## src/rtl/decoder_seq_pkg.sv

```systemverilog
// Shared constants for the registered select/strobe decoder:
// command mode encodings and FSM state encodings.
package decoder_pkg;

  // Command modes, sampled from the bus on accept
  localparam logic [1:0] MODE_LATCH = 2'b00;
  localparam logic [1:0] MODE_PULSE = 2'b01;
  localparam logic [1:0] MODE_SCAN  = 2'b10;
  localparam logic [1:0] MODE_THERM = 2'b11;

  // FSM states
  localparam logic [1:0] IDLE  = 2'b00;
  localparam logic [1:0] HOLD  = 2'b01;
  localparam logic [1:0] PULSE = 2'b10;
  localparam logic [1:0] SCAN  = 2'b11;

endpackage

```

## src/rtl/decoder_seq_if.sv

```systemverilog
// Command/select bus for decoder_seq. The master side issues indexed
// commands through a valid/ready handshake and observes the select lines.
interface decoder_seq_if #(
  parameter int IN_W    = 2,
  parameter int NUM_OUT = 4
);
  logic [1:0]         mode;
  logic               in_valid;
  logic               in_ready;
  logic [IN_W-1:0]    in_idx;
  logic [NUM_OUT-1:0] out;
  logic               out_valid;
  logic               err;
  logic               busy;

  modport master (
    output mode, in_valid, in_idx,
    input  in_ready, out, out_valid, err, busy
  );

  modport slave (
    input  mode, in_valid, in_idx,
    output in_ready, out, out_valid, err, busy
  );
endinterface

```

## src/rtl/decoder_seq_onehot_gen.sv

```systemverilog
// Combinational index-to-pattern generator: one-hot (bit idx set) or
// thermometer (bits idx..0 set). Shared by command load and scan step.
module onehot_gen #(
  parameter int IN_W    = 2,
  parameter int NUM_OUT = 4
) (
  input  logic [IN_W-1:0]    idx_i,
  input  logic               therm_i,
  output logic [NUM_OUT-1:0] pat_o
);

  // Per-bit compare against the index; NUM_OUT <= 2^IN_W so i fits in IN_W bits
  always_comb begin
    pat_o = '0;
    for (int i = 0; i < NUM_OUT; i++) begin
      if (therm_i) begin
        pat_o[i] = (IN_W'(i) <= idx_i);
      end else begin
        pat_o[i] = (IN_W'(i) == idx_i);
      end
    end
  end

endmodule

```

## src/rtl/decoder_seq.sv

```systemverilog
// Registered select/strobe generator: latched one-hot, timed pulse,
// auto-advancing scan and latched thermometer, with index range check.
module decoder_seq
  import decoder_pkg::*;
#(
  parameter int IN_W      = 2,
  parameter int NUM_OUT   = 4,
  parameter int PULSE_LEN = 3
) (
  input  logic         clk,
  input  logic         reset,
  decoder_seq_if.slave bus
);

  localparam int              CNT_W     = $clog2(PULSE_LEN + 1);
  localparam logic [IN_W-1:0] LAST_POS  = IN_W'(NUM_OUT - 1);
  // One extra bit so NUM_OUT == 2^IN_W is representable
  localparam logic [IN_W:0]   NUM_OUT_W = (IN_W + 1)'(NUM_OUT);

  logic [1:0]         state_q, state_d;
  logic [NUM_OUT-1:0] out_q, out_d;
  logic               out_valid_q, out_valid_d;
  logic               err_q, err_d;
  logic               busy_q, busy_d;
  logic [CNT_W-1:0]   cnt_q, cnt_d;
  logic [IN_W-1:0]    pos_q, pos_d;

  logic               accept_s;
  logic               in_range_s;
  logic [IN_W-1:0]    step_pos_s;
  logic [IN_W-1:0]    gen_idx_s;
  logic               gen_therm_s;
  logic [NUM_OUT-1:0] gen_pat_s;

  assign bus.in_ready  = (state_q != PULSE);
  assign accept_s      = bus.in_valid && bus.in_ready;
  assign in_range_s    = ({1'b0, bus.in_idx} < NUM_OUT_W);
  // Scan wraps at the last real output, not at the top of the index space
  assign step_pos_s    = (pos_q == LAST_POS) ? '0 : pos_q + IN_W'(1);

  assign bus.out       = out_q;
  assign bus.out_valid = out_valid_q;
  assign bus.err       = err_q;
  assign bus.busy      = busy_q;

  // Generator input: the new command on accept, otherwise the next scan slot
  always_comb begin
    gen_idx_s   = step_pos_s;
    gen_therm_s = 1'b0;
    if (accept_s) begin
      gen_idx_s   = bus.in_idx;
      gen_therm_s = (bus.mode == MODE_THERM);
    end else begin
      gen_idx_s   = step_pos_s;
      gen_therm_s = 1'b0;
    end
  end

  onehot_gen #(
    .IN_W    (IN_W),
    .NUM_OUT (NUM_OUT)
  ) u_gen (
    .idx_i   (gen_idx_s),
    .therm_i (gen_therm_s),
    .pat_o   (gen_pat_s)
  );

  // Next-state logic: command accept has priority, otherwise advance the current state
  always_comb begin
    state_d     = state_q;
    out_d       = out_q;
    out_valid_d = out_valid_q;
    err_d       = 1'b0;
    busy_d      = busy_q;
    cnt_d       = cnt_q;
    pos_d       = pos_q;
    if (accept_s) begin
      if (!in_range_s) begin
        // Out-of-range command is consumed; mode is ignored
        state_d     = IDLE;
        out_d       = '0;
        out_valid_d = 1'b0;
        err_d       = 1'b1;
        busy_d      = 1'b0;
        cnt_d       = '0;
      end else begin
        out_d       = gen_pat_s;
        out_valid_d = 1'b1;
        pos_d       = bus.in_idx;
        busy_d      = 1'b0;
        cnt_d       = '0;
        case (bus.mode)
          MODE_LATCH: state_d = HOLD;
          MODE_THERM: state_d = HOLD;
          MODE_PULSE: begin
            state_d = PULSE;
            busy_d  = 1'b1;
            cnt_d   = CNT_W'(PULSE_LEN);
          end
          MODE_SCAN:  state_d = SCAN;
          default:    state_d = IDLE;
        endcase
      end
    end else begin
      case (state_q)
        IDLE: state_d = IDLE;
        HOLD: state_d = HOLD;
        PULSE: begin
          if (cnt_q <= CNT_W'(1)) begin
            state_d     = IDLE;
            out_d       = '0;
            out_valid_d = 1'b0;
            busy_d      = 1'b0;
            cnt_d       = '0;
          end else begin
            cnt_d = cnt_q - CNT_W'(1);
          end
        end
        SCAN: begin
          pos_d = step_pos_s;
          out_d = gen_pat_s;
        end
        default: begin
          state_d     = IDLE;
          out_d       = '0;
          out_valid_d = 1'b0;
          busy_d      = 1'b0;
          cnt_d       = '0;
        end
      endcase
    end
  end

  // State and output registers with asynchronous clear
  always_ff @(posedge clk or posedge reset) begin
    if (reset) begin
      state_q     <= IDLE;
      out_q       <= '0;
      out_valid_q <= 1'b0;
      err_q       <= 1'b0;
      busy_q      <= 1'b0;
      cnt_q       <= '0;
      pos_q       <= '0;
    end else begin
      state_q     <= state_d;
      out_q       <= out_d;
      out_valid_q <= out_valid_d;
      err_q       <= err_d;
      busy_q      <= busy_d;
      cnt_q       <= cnt_d;
      pos_q       <= pos_d;
    end
  end

endmodule
```

## src/flat_wrapper.sv

```systemverilog
// flat-port wrapper written by rule: the top's interface ports become plain ports
module decoder_seq_flat import decoder_pkg::*;
#(
  parameter int IN_W      = 2,
  parameter int NUM_OUT   = 4,
  parameter int PULSE_LEN = 3
)
  (clk, reset, bus_mode, bus_in_valid, bus_in_idx, bus_in_ready, bus_out, bus_out_valid, bus_err, bus_busy);
  decoder_seq_if #(.IN_W(IN_W), .NUM_OUT(NUM_OUT)) bus_i ();
  input  logic clk;
  input  logic reset;
  input wire logic [$bits(bus_i.mode)-1:0] bus_mode;
  input wire logic [$bits(bus_i.in_valid)-1:0] bus_in_valid;
  input wire logic [$bits(bus_i.in_idx)-1:0] bus_in_idx;
  output wire logic [$bits(bus_i.in_ready)-1:0] bus_in_ready;
  output wire logic [$bits(bus_i.out)-1:0] bus_out;
  output wire logic [$bits(bus_i.out_valid)-1:0] bus_out_valid;
  output wire logic [$bits(bus_i.err)-1:0] bus_err;
  output wire logic [$bits(bus_i.busy)-1:0] bus_busy;
  assign bus_i.mode = bus_mode;
  assign bus_i.in_valid = bus_in_valid;
  assign bus_i.in_idx = bus_in_idx;
  assign bus_in_ready = bus_i.in_ready;
  assign bus_out = bus_i.out;
  assign bus_out_valid = bus_i.out_valid;
  assign bus_err = bus_i.err;
  assign bus_busy = bus_i.busy;
  decoder_seq #(.IN_W(IN_W), .NUM_OUT(NUM_OUT), .PULSE_LEN(PULSE_LEN)) u_core (.clk(clk), .reset(reset), .bus(bus_i));
endmodule
```

## config.mk

```make
export PLATFORM = ihp-sg13g2
export DESIGN_NAME = decoder_seq_flat
export DESIGN_NICKNAME = d
export VERILOG_FILES = /design/src/rtl/decoder_seq_pkg.sv /design/src/rtl/decoder_seq_if.sv /design/src/rtl/decoder_seq_onehot_gen.sv /design/src/rtl/decoder_seq.sv /design/src/flat_wrapper.sv
export SDC_FILE = /design/constraint.sdc
export NUM_CORES = 1
export LEC_CHECK = 0
export BUFFER_PORTS_ARGS = -buffer_cell sg13g2_buf_2
export CAP_MARGIN = 30
export CORE_AREA = 30 30 93 96
export DETAILED_ROUTE_END_ITERATION = 8
export DIE_AREA = 0 0 123 126
export RECOVER_POWER = 25
export SLEW_MARGIN = 20
export SYNTH_ARGS = -nofsm -noshare
export SYNTH_HDL_FRONTEND = slang
export SYNTH_HIERARCHICAL = 1
export SYNTH_SLANG_ARGS = --single-unit
```

## constraint.sdc

```tcl
create_clock -name clk -period 2.2 [get_ports clk]
set_input_delay 0.44 -clock clk [delete_from_list [all_inputs] [get_ports clk]]
set_output_delay 0.44 -clock clk [all_outputs]
set_load 0.02 [all_outputs]
```

### After elaboration in Yosys (flattened, before gate mapping)

Cells that the tools add are included.

| operators by class | value |
|---|---|
| eq/ne operators | 12 |
| $lt $le $gt $ge | 4 |
| add/subtract/negate cells | 2 |
| mux-type cells | 25 |
| reduce and logical (&&, ||, !) cells | 13 |

Operators with widths:

| kind | count |
|---|---|
| $mux W2 | 10 |
| $pmux W2 S3 | 2 |
| $eq A2 B2 Y1 const B | 5 |
| $mux W1 | 10 |
| $mux W4 | 2 |
| $pmux W4 S2 | 1 |
| $logic_not A2 Y1 | 3 |
| $reduce_and A2 Y1 | 3 |
| $reduce_bool A2 Y1 | 3 |
| $eq A2 B1 Y1 const B | 2 |
| $eq A2 B2 Y1 const A | 2 |
| $le A2 B2 Y1 const A | 2 |
| $reduce_bool A4 Y1 | 1 |
| $ne A3 B1 Y1 const B | 1 |
| $reduce_bool A3 Y1 | 1 |
| $add A2 B1 Y2 const B | 1 |
| $eq A1 B2 Y1 const A | 1 |
| $le A1 B2 Y1 const A | 1 |
| $le A2 B1 Y1 const B | 1 |
| $ne A2 B2 Y1 const B | 1 |
| $reduce_or A2 Y1 | 1 |
| $sub A2 B1 Y2 const B | 1 |
| $logic_and A1 B1 Y1 | 1 |

| word-level totals | value |
|---|---|
| output and inout port bits | 8 |
| logic and storage cells | 62 |
| register bits after elaboration | 12 |
| input port bits | 7 |

### Logic depth before layout (Yosys ltp)

Gate-level depths: netlist of run 1.

| logic depth | value |
|---|---|
| word-level depth | 7 |
| gate-level depth with buffers | 9 |
| gate-level depth less buffers | 9 |

### Hierarchy

Netlist of run 1, hierarchy kept.

By module, submodules not included:

| module | times used | area an instance (um2) | seq. area each (um2) | cells an instance |
|---|---|---|---|---|
| decoder_seq | 1 | 1308.1 | 587.9 | 84 |
| onehot_gen | 1 | 56.2 | 0.0 | 6 |

### Worst setup path before layout of run 1

No wires, ideal clock.

| path | value |
|---|---|
| kind | in2reg |
| start point | input bus_in_valid |
| end point | register u_core.out_q[2] (netlist: u_core/bus.out[2]) |
| path buffers | 1 |
| library setup time | 0.125 ns |
| cell stages on the path | 8 |
| arrival | 1.047 ns |
| required time | 2.075 ns |
| path slack | 1.028 ns |
| cell sequence | buf_8 -> nand2_1 -> nor3_1 -> inv_1 -> a21oi_1 -> and2_1 -> a21oi_1 -> a21oi_1 |

| on the way | value |
|---|---|
| elaborated cells between the ends (all ways) | 11 |

RTL lines:

| item | line | source |
|---|---|---|
| from (decl) | flat_wrapper.sv:13 | `input wire logic [$bits(bus_i.in_valid)-1:0] bus_in_valid;` |
| $logic_and A1 B1 Y1 * | decoder_seq.sv:36 | `assign accept_s = bus.in_valid && bus.in_ready;` |
| $mux W1 * | decoder_seq.sv:50 | `if (accept_s) begin` |
| net u_core.gen_therm_s | decoder_seq.sv:32 | `logic gen_therm_s;` |
| $mux W1 * | decoder_seq_onehot_gen.sv:16 | `if (therm_i) begin` |
| net u_core.gen_pat_s[2] | decoder_seq.sv:33 | `logic [NUM_OUT-1:0] gen_pat_s;` |
| $pmux W4 S2 | decoder_seq.sv:105 | `case (state_q)` |
| $mux W4 * | decoder_seq.sv:77 | `if (accept_s) begin` |
| to (signal assigned) | decoder_seq.sv:146 | `out_q <= out_d;` |
| to (decl) | decoder_seq.sv:21 | `logic [NUM_OUT-1:0] out_q, out_d;` |

The timed path passes the listed nets; every way through them passes the cells marked *.
A chain may end at the register's enable or synchronous reset.

### Final worst setup path of run 1

Same ends and word-level chain as after synthesis.

==> run_results.csv, run 1 <==
group,metric,value,unit
cts,clock_path_buffers,2,
detailed_routing,first_pass_iters,4,
critical_path,timing.rr.end,"u_core/bus.out[2]$_DFFE_PP0P_",
floorplan,dieWidth,123,µm
timing,tightest_slew,230,ps
critical_path,crit_chain,"buf_2 -> buf_1 -> nand2_1 -> nor3_1 -> inv_1 -> a21oi_1 -> and2_1 -> a21oi_1 -> a21oi_1",
power_and_ir_drop,p_seq_frac,0.558,
placement,post-dp-hpwl,2.14,mm
worst_hold_path,min_to,"u_core/bus.out[0]$_DFFE_PP0P_",
critical_path,crit_arrival,1360,ps
placement,portBuffers,13,
detailed_routing,vias_per_cell,6.30,
timing,skew,8.30,ps
detailed_routing,drc_errors,0,
placement,gp_congestion,0.488,
critical_path,path_delay_family,"simple AND/OR/NAND/NOR gates",
detailed_routing,routedWlPerCell,25.0,µm
logic_synthesis,syn_nets,97,
worst_hold_path,whs_path_depth,2,
logic_synthesis,ys_types,28,
critical_path,critical_path_class,"input pin to flip-flop",
timing,finalHoldViolations,0,
logic_synthesis,yosysWarnings,5,
power_and_ir_drop,ir_drop,0.00150,V
detailed_routing,wl_metal2,1.25,mm
finish,fin_util,0.372,
timing,fin_setup_tns,0,ps
power_and_ir_drop,combPwrFrac,0.352,
timing,timing.final.crit_period,1300,ps
power_and_ir_drop,clockPowerShare,0.090,
detailed_routing,via_count,674,
logic_synthesis,ys_seq_area_frac,0.431,
timing,setup-violations-final,0,
critical_path,critical_path_buf_inv_count,3,
cts,cts_buffers,3,
timing,rsz0062_at_grt,"false",
logic_synthesis,synth.area.top_cells,"dfrbpq_1 (43%), mux2_1 (8.0%), o21ai_1 (5.3%), a21oi_1 (4.7%), inv_1 (4.4%)",
timing,fin_crit_sh,0.593,
detailed_routing,initialDrtViolationCount,31,
logic_synthesis,yosys.area.top_type,"dfrbpq_1",
critical_path,r2r_slack,910,ps
cts,clk_latency,170,ps
timing,drv_fanout,0,
timing,max_slew_margin,0.908,
worst_hold_path,hold_class,"flip-flop to flip-flop",
grt,overflow,0,
logic_synthesis,syn-cell-area,1360,µm²
detailed_routing,metal4_length,84,µm
logic_synthesis,ys_seq_elements,12,
cts,ctsResizeCount,0,
power_and_ir_drop,p_int,555,µW
logic_synthesis,synth_ff_type,"dfrbpq_1",
timing,clock.fmax,0.767,GHz
flow_run,drv.max_cap_violation_count,0,
critical_path,worst_path_max_delay_cell,"buf_1",
critical_path,timing.rr.start,"u_core/state_q[1]$_DFFE_PP0P_",
critical_path,cp_slowest_stage_delay,150,ps
finish,num-fill-cells,276,
critical_path,endpoint_kind,"flip-flop",
finish,final_layout_size_suffix_gt1_frac,0.178,
cts,cts.clk_slew.worst_paths,70,ps
cts,cts_root_buf,"buf_2",
cts,clock_sinks,12,
timing,drv_slew,0,
cts,cts.htree.levels,1,
detailed_routing,ant_nets,0,
worst_hold_path,hold_start,"u_core/bus.out[0]$_DFFE_PP0P_",
finish,fin_nets,116,
floorplan,core_area,4010,µm²
grt,grt_max_degree,9,
floorplan,initial_utilization,0.340,
logic_synthesis,synth_common_cells,"dfrbpq_1 (12), inv_1 (11), o21ai_1 (8)",
power_and_ir_drop,power-per-cell-area,536,nW/µm²
grt,track_usage,0.0236,
grt,grt_pass1_wl,4.10,mm
floorplan,die_area,15500,µm²
finish,syn_to_final_growth,9.31,%
detailed_routing,wl,2.68,mm
critical_path,start_kind,"input pin",
logic_synthesis,yosysMostFrequentCell,"dfrbpq_1",
critical_path,worstRegToRegCells,8,
grt,antenna_found_initial,0,
cts,cts_hold_repair.buffers,0,
cts,cts_tree,"built",
logic_synthesis,synth_top_area_frac,0.431,
floorplan,fp-row-count,17,
cts,cts_setup_buffers,0,
detailed_routing,metal3WireLength,1.34,mm
critical_path,crit_top_cell,"a21oi_1",
power_and_ir_drop,p_sw_frac,0.306,
floorplan,die_y,126,µm
power_and_ir_drop,switchingPower,245,µW
power_and_ir_drop,cellLeakagePower,160,nW
logic_synthesis,synth_cells,90,
logic_synthesis,synth.avg_cell_area,15.2,µm²
power_and_ir_drop,power.total,800,µW
critical_path,crit_fanout,8,
finish,diodes,0,
floorplan,io_pins,15,
grt,grt_pass1_vias,671,
status,outcome,"completed",
floorplan,taps,0,
critical_path,worst_ep_required_time,2260,ps
## power groups by stage
| stage | Clock, mW | Combinational [mW] | Sequential (mW) |
|---|---|---|---|
| 2_1_floorplan | 0 | 0.186 | 0.461 |
| 3_3_place_gp | 0 | 0.277 | 0.450 |
| 3_5_place_dp | 0 | 0.282 | 0.452 |
| 4_1_cts | 0.0756 | 0.284 | 0.446 |
| 5_1_grt | 0.0827 | 0.307 | 0.454 |
| 6_report | 0.0723 | 0.281 | 0.446 |
## registers in the layout, summed over array words and instances, names as in the netlist
signal                cells
u_core/bus.out_valid      1
u_core/cnt_q              2
u_core/bus.busy           1
u_core/bus.out            4
u_core/state_q            2
u_core/pos_q              2
## placed cells by master, fill, tap and decap left out, types with 4 or more instances in the layout
cell type,n
and2_1,6
o21ai_1,8
buf_1,5
buf_2,16
nor2_1,6
dfrbpq_1,12
a21oi_1,7
mux2_1,6
inv_1,11
nor3_1,4
## worst reg2reg max path, stage delays in order, from the launching register on
cell	delay, ps
dfrbpq_1	270
nor2b_2	220
inv_2	80
nand2_2	70
mux2_1	210
a21oi_1	110
and2_1	110
a21oi_1	30
a21oi_1	70
## cell families (layout without fill, tap and decap cells)
| group | after synthesis | after routing | share of synthesized area |
|---|---|---|---|
| compound gates | 23 | 23 | 0.175 |
| xor+xnor | 2 | 2 | 0.0213 |
| buf+inv | 16 | 33 | 0.0891 |
| flops | 12 | 12 | 0.431 |
| mux | 6 | 6 | 0.0798 |
| other cells | 1 | 1 | 0.00532 |
| simple gates | 30 | 30 | 0.198 |
## final cells by class
type,count,area (µm²),share of cell area
multi-input combinational,61,648,0.434
tie,1,7.26,0.00487
timing repair buffer,18,154,0.103
sequential,12,588,0.394
clock buffer,3,27.2,0.0182
inverter,12,67.1,0.0450
## routing by layer
metal / global-route usage / vias up / part of all wire
Metal4: 0 / 0 / 0.031
Metal5: 0 / - / 0
Metal3: 0.0412 / 19 / 0.50
Metal1: - / 345 / -
Metal2: 0.0550 / 310 / 0.47
## per-stage QoR
step,setup slack [ps],instance area [µm²],hold WS (ps),cells
final,896,1490,307,107
after global routing,771,1490,322,107
after CTS,893,1490,310,107
after detailed placement,708,1460,288,104
after global placement,766,1460,290,104
after floorplan,1030,1360,316,90
## how the worst max path moves through the flow
| stage | startpoint | endpoint | slack [ps] | cells past startpoint |
|---|---|---|---|---|
| 2_1_floorplan | bus_in_valid | u_core/bus.out[2]$_DFFE_PP0P_ | 1030 | 8 |
| 3_3_place_gp | bus_in_valid | u_core/bus.out[2]$_DFFE_PP0P_ | 770 | 9 |
| 3_5_place_dp | bus_in_valid | u_core/bus.out[2]$_DFFE_PP0P_ | 710 | 9 |
| 4_1_cts | u_core/state_q[1]$_DFFE_PP0P_ | bus_in_ready | 890 | 3 |
| 5_1_grt | bus_in_valid | u_core/bus.out[2]$_DFFE_PP0P_ | 770 | 9 |
| 6_report | bus_in_valid | u_core/bus.out[2]$_DFFE_PP0P_ | 900 | 9 |
Power figures use the tool's default switching activity.
==> run 2, diff against run 1 <==
==> constraint.sdc (replaced) <==
create_clock -name clk -period 1.25 [get_ports clk]
set_input_delay 0.25 -clock clk [delete_from_list [all_inputs] [get_ports clk]]
set_output_delay 0.25 -clock clk [all_outputs]
set_load 0.02 [all_outputs]
==> run_results.csv, run 2 (synthesized netlist as in run 1, its figures left out) <==
group,metric,value,unit
detailed_routing,ant_nets,0,
floorplan,io_pins,15,
floorplan,die_y,126,µm
worst_hold_path,hold_class,"flip-flop to flip-flop",
power_and_ir_drop,power-per-cell-area,932,nW/µm²
timing,rsz0062_at_grt,"false",
floorplan,fp-row-count,17,
timing,fin_crit_sh,0.894,
finish,largest_reg_flops,4,
critical_path,crit_fanout,6,
detailed_routing,initialDrtViolationCount,35,
finish,final_area,1510,µm²
grt,antenna_found_initial,0,
flow_run,drv.max_cap_violation_count,0,
grt,track_usage,0.0233,
critical_path,critical_path_class,"flip-flop to flip-flop",
timing,clock.fmax,0.895,GHz
floorplan,dieWidth,123,µm
cts,clock_sinks,12,
cts,ctsResizeCount,0,
finish,fin_nets,118,
detailed_routing,vias_per_cell,6.18,
detailed_routing,drc_errors,0,
finish,mostFrequentLayoutCell,"buf_2",
placement,gp_congestion,0.489,
placement,place_area,1480,µm²
grt,grt_pass1_wl,4.05,mm
status,outcome,"completed",
critical_path,start_kind,"flip-flop",
finish,num-fill-cells,271,
timing,finalHoldViolations,0,
detailed_routing,first_pass_iters,4,
cts,cts_root_buf,"buf_2",
cts,cts_tree,"built",
timing,hold_ws,304,ps
cts,cts_hold_repair.buffers,0,
finish,final_layout_size_suffix_gt1_frac,0.174,
finish,layout_common_cells,"buf_2 (16), dfrbpq_1 (12), inv_1 (11), o21ai_1 (8)",
cts,clock_path_buffers,2,
floorplan,initial_utilization,0.340,
timing,setup-violations-final,0,
detailed_routing,routedWlPerCell,22.9,µm
floorplan,taps,0,
power_and_ir_drop,ir_drop,0.00434,V
power_and_ir_drop,cellLeakagePower,160,nW
critical_path,crit_arrival,1160,ps
floorplan,core_area,4010,µm²
critical_path,endpoint_kind,"flip-flop",
floorplan,die_area,15500,µm²
timing,drv_slew,0,
cts,cts.clk_slew.worst_paths,70,ps
timing,fin_setup_tns,0,ps
power_and_ir_drop,power.total,1.40,mW
cts,clk_latency,160,ps
detailed_routing,wl,2.49,mm
grt,overflow,0,
grt,grt_max_degree,9,
timing,tightest_slew,215,ps
timing,timing.final.crit_period,1120,ps
cts,cts_buffers,3,
timing,drv_fanout,0,
cts,cts_setup_buffers,0,
finish,diodes,0,
critical_path,worst_ep_required_time,1300,ps
timing,max_slew_margin,0.914,
finish,syn_to_final_growth,10.4,%
timing,skew,2.78,ps
placement,post-dp-hpwl,2.05,mm
placement,portBuffers,13,
detailed_routing,via_count,674,
grt,grt_pass1_vias,701,
cts,cts.htree.levels,1,
[run 2: cell types whose count changed in the layout (fill, tap and decap cells not counted), sizes merged]
| cell | before | now |
|---|---|---|
| buf | 21 | 23 |
[run 2: power by group]
group | total, mW | switching [mW] | internal (mW)
Sequential | 0.770 | 0.0698 | 0.700
Combinational | 0.511 | 0.276 | 0.236
Clock | 0.122 | 0.0743 | 0.0481
Total | 1.40 | 0.420 | 0.983
[run 2: final timing paths]
check	start	end	slack [ps]	cells past startpoint
worst max-delay path	u_core/state_q[0]$_DFFE_PP0P_	u_core/bus.out[2]$_DFFE_PP0P_	130	9
worst min-delay path	u_core/bus.out[1]$_DFFE_PP0P_	u_core/bus.out[1]$_DFFE_PP0P_	300	2
worst max register to register	u_core/state_q[0]$_DFFE_PP0P_	u_core/bus.out[2]$_DFFE_PP0P_	130	9
worst min register to register	u_core/bus.out[1]$_DFFE_PP0P_	u_core/bus.out[1]$_DFFE_PP0P_	300	2
max in group asynchronous	reset	u_core/bus.out[0]$_DFFE_PP0P_	600	3
min in group asynchronous	reset	u_core/bus.out_valid$_DFFE_PP0P_	370	2
[run 2: final cells by class]
cell class / instances / area (µm²) / share of cell area
Sequential cell: 12 / 588 / 0.390
Clock buffer: 3 / 27.2 / 0.0181
Inverter: 12 / 67.1 / 0.0446
Multi-Input combinational cell: 61 / 648 / 0.430
Tie cell: 1 / 7.26 / 0.00482
Timing Repair Buffer: 20 / 169 / 0.112
[run 2: metal layers]
| metal | part of all wire | wire [µm] | track usage | vias up |
|---|---|---|---|---|
| Metal1 | - | - | - | 351 |
| Metal2 | 0.45 | 1130 | 0.0490 | 311 |
| Metal3 | 0.53 | 1320 | 0.0443 | 12 |
| Metal4 | 0.017 | 43 | 0 | 0 |
| Metal5 | 0 | 0 | 0 | - |
[run 2: per-stage QoR]
stage	std cells	util	setup slack, ps
final	109	0.376	133
after global routing	109	0.376	10.9
after CTS	109	0.376	142
after detailed placement	106	0.369	124
after global placement	106	0.369	163
after floorplan	90	-	102
[run 2: critical path, cell delays in order, from the launching register on]
cell and delay, ps:
dfrbpq_1 250, nor2b_2 70, inv_2 60, nand2_2 80, mux2_1 200, inv_1 50, a21oi_1 90, and2_1 100
a21oi_1 30, a21oi_1 70
==> run 3, diff against run 2 <==
--- a/config.mk
+++ b/config.mk
@@ -8,6 +8,7 @@
 export BUFFER_PORTS_ARGS = -buffer_cell sg13g2_buf_2
 export CAP_MARGIN = 30
 export CORE_AREA = 30 30 93 96
+export CTS_CLUSTER_SIZE = 7
 export DETAILED_ROUTE_END_ITERATION = 8
 export DIE_AREA = 0 0 123 126
 export RECOVER_POWER = 25
==> constraint.sdc (replaced) <==
create_clock -name clk -period 1.25 [get_ports clk]
set_input_delay 0.1875 -clock clk [delete_from_list [all_inputs] [get_ports clk]]
set_output_delay 0.1875 -clock clk [all_outputs]
set_load 0.02 [all_outputs]
==> run_results.csv, run 3 (synthesized netlist as in run 1, its figures left out) <==
group,metric,value,unit
power_and_ir_drop,ir_drop,0.00577,V
status,outcome,"completed",
placement,portBuffers,13,
timing,fin_setup_tns,0,ps
detailed_routing,wl,2.61,mm
finish,fin_nets,120,
power_and_ir_drop,cellLeakagePower,160,nW
cts,cts_root_buf,"buf_2",
finish,final_layout_size_suffix_gt1_frac,0.171,
timing,clock.fmax,0.892,GHz
detailed_routing,vias_per_cell,6.06,
critical_path,endpoint_kind,"flip-flop",
power_and_ir_drop,power.total,1.42,mW
detailed_routing,ant_nets,0,
detailed_routing,metal3WireLength,1.31,mm
cts,cts.clk_slew.worst_paths,60,ps
detailed_routing,metal4_length,76,µm
timing,finalHoldViolations,0,
cts,ctsResizeCount,0,
timing,skew,7.94,ps
power_and_ir_drop,power-per-cell-area,933,nW/µm²
floorplan,fp-row-count,17,
grt,overflow,0,
critical_path,start_kind,"flip-flop",
grt,antenna_found_initial,0,
timing,hold_ws,238,ps
cts,cts_hold_repair.buffers,0,
critical_path,worstRegToRegCells,9,
cts,clock_sinks,12,
cts,cts_buffers,3,
detailed_routing,first_pass_iters,4,
timing,fin_crit_sh,0.897,
floorplan,core_area,4010,µm²
floorplan,io_pins,15,
timing,rsz0062_at_grt,"false",
critical_path,worst_ep_required_time,1300,ps
critical_path,crit_fanout,5,
placement,dp_cells,106,
critical_path,critical_path_class,"flip-flop to flip-flop",
floorplan,die_area,15500,µm²
detailed_routing,drc_errors,0,
timing,drv_slew,0,
cts,cts_tree,"built",
grt,track_usage,0.0236,
timing,drv_fanout,0,
timing,timing.final.crit_period,1120,ps
floorplan,taps,0,
detailed_routing,wl_metal2,1.22,mm
finish,syn_to_final_growth,11.4,%
detailed_routing,routedWlPerCell,23.5,µm
worst_hold_path,hold_class,"input pin to flip-flop",
cts,cts.htree.levels,1,
finish,layout_common_cells,"buf_2 (16), dfrbpq_1 (12), inv_1 (11), buf_1 (9), o21ai_1 (8)",
worst_hold_path,whs_path_depth,3,
floorplan,dieWidth,123,µm
finish,mostFrequentLayoutCell,"buf_2",
finish,num-fill-cells,267,
placement,gp_congestion,0.487,
cts,clk_latency,170,ps
finish,largest_reg_flops,4,
floorplan,initial_utilization,0.340,
cts,clock_path_buffers,2,
finish,fin_cells,111,
detailed_routing,via_count,673,
floorplan,die_y,126,µm
detailed_routing,initialDrtViolationCount,55,
grt,grt_max_degree,9,
grt,grt_pass1_vias,707,
grt,grt_pass1_wl,4.06,mm
timing,max_slew_margin,0.903,
timing,tightest_slew,242,ps
critical_path,crit_arrival,1170,ps
timing,setup-violations-final,0,
flow_run,drv.max_cap_violation_count,0,
finish,diodes,0,
placement,post-dp-hpwl,2.08,mm
==> run 3: cell type report <==
class,instances,area (µm²),area share
tie cells,1,7.26,0.00477
multi-input cells,61,648,0.426
clock buffers,3,27.2,0.0179
inverters,12,67.1,0.0442
flip-flops and latches,12,588,0.387
repair buffers,22,183,0.121
==> run 3: path summary, 6_finish.rpt <==
path | endpoint | startpoint | slack, ps
max reg2reg | u_core/bus.out[2]$_DFFE_PP0P_ | u_core/state_q[0]$_DFFE_PP0P_ | 130
min reg2reg | u_core/bus.out[0]$_DFFE_PP0P_ | u_core/bus.out[0]$_DFFE_PP0P_ | 310
min in group asynchronous | u_core/bus.busy$_DFFE_PP0P_ | reset | 300
min | u_core/state_q[0]$_DFFE_PP0P_ | bus_mode[1] | 240
max | u_core/bus.out[2]$_DFFE_PP0P_ | u_core/state_q[0]$_DFFE_PP0P_ | 130
max in group asynchronous | u_core/bus.out[0]$_DFFE_PP0P_ | reset | 630
==> run 3: critical path, cell delays in order, from the launching register on <==
cell and delay, ps:
dfrbpq_1 240, nor2b_2 70, inv_2 60, nand2_2 80, mux2_1 190, inv_1 60
a21oi_1 90, and2_1 110, a21oi_1 30, a21oi_1 70
==> run 3: through the flow <==
step	setup WS, ps	cell area, µm²	utilization
3_5_place_dp	136	1480	0.369
6_report	129	1520	0.379
4_1_cts	112	1510	0.376
5_1_grt	22.8	1520	0.379
2_1_floorplan	102	1360	-
3_3_place_gp	192	1480	0.369
==> run 3: power breakdown <==
| group | total, mW | internal, mW | switching, mW |
|---|---|---|---|
| Sequential | 0.770 | 0.700 | 0.0699 |
| Combinational | 0.524 | 0.240 | 0.284 |
| Clock | 0.126 | 0.0481 | 0.0774 |
| Total | 1.42 | 0.988 | 0.431 |
==> run 3: layer usage <==
layer	up-vias	track usage	share of wire
Metal4	2	0	0.029
Metal2	297	0.0505	0.47
Metal5	-	0	0.00038
Metal3	17	0.0443	0.50
Metal1	357	-	-
==> run 3: repair_timing <==
| item | 4_1_cts | 5_1_grt |
|---|---|---|
| hold endpoints to repair | 0 | 0 |
| setup buffers | 0 | 2 |
| endpoints found under the setup margin | 0 | 1 |
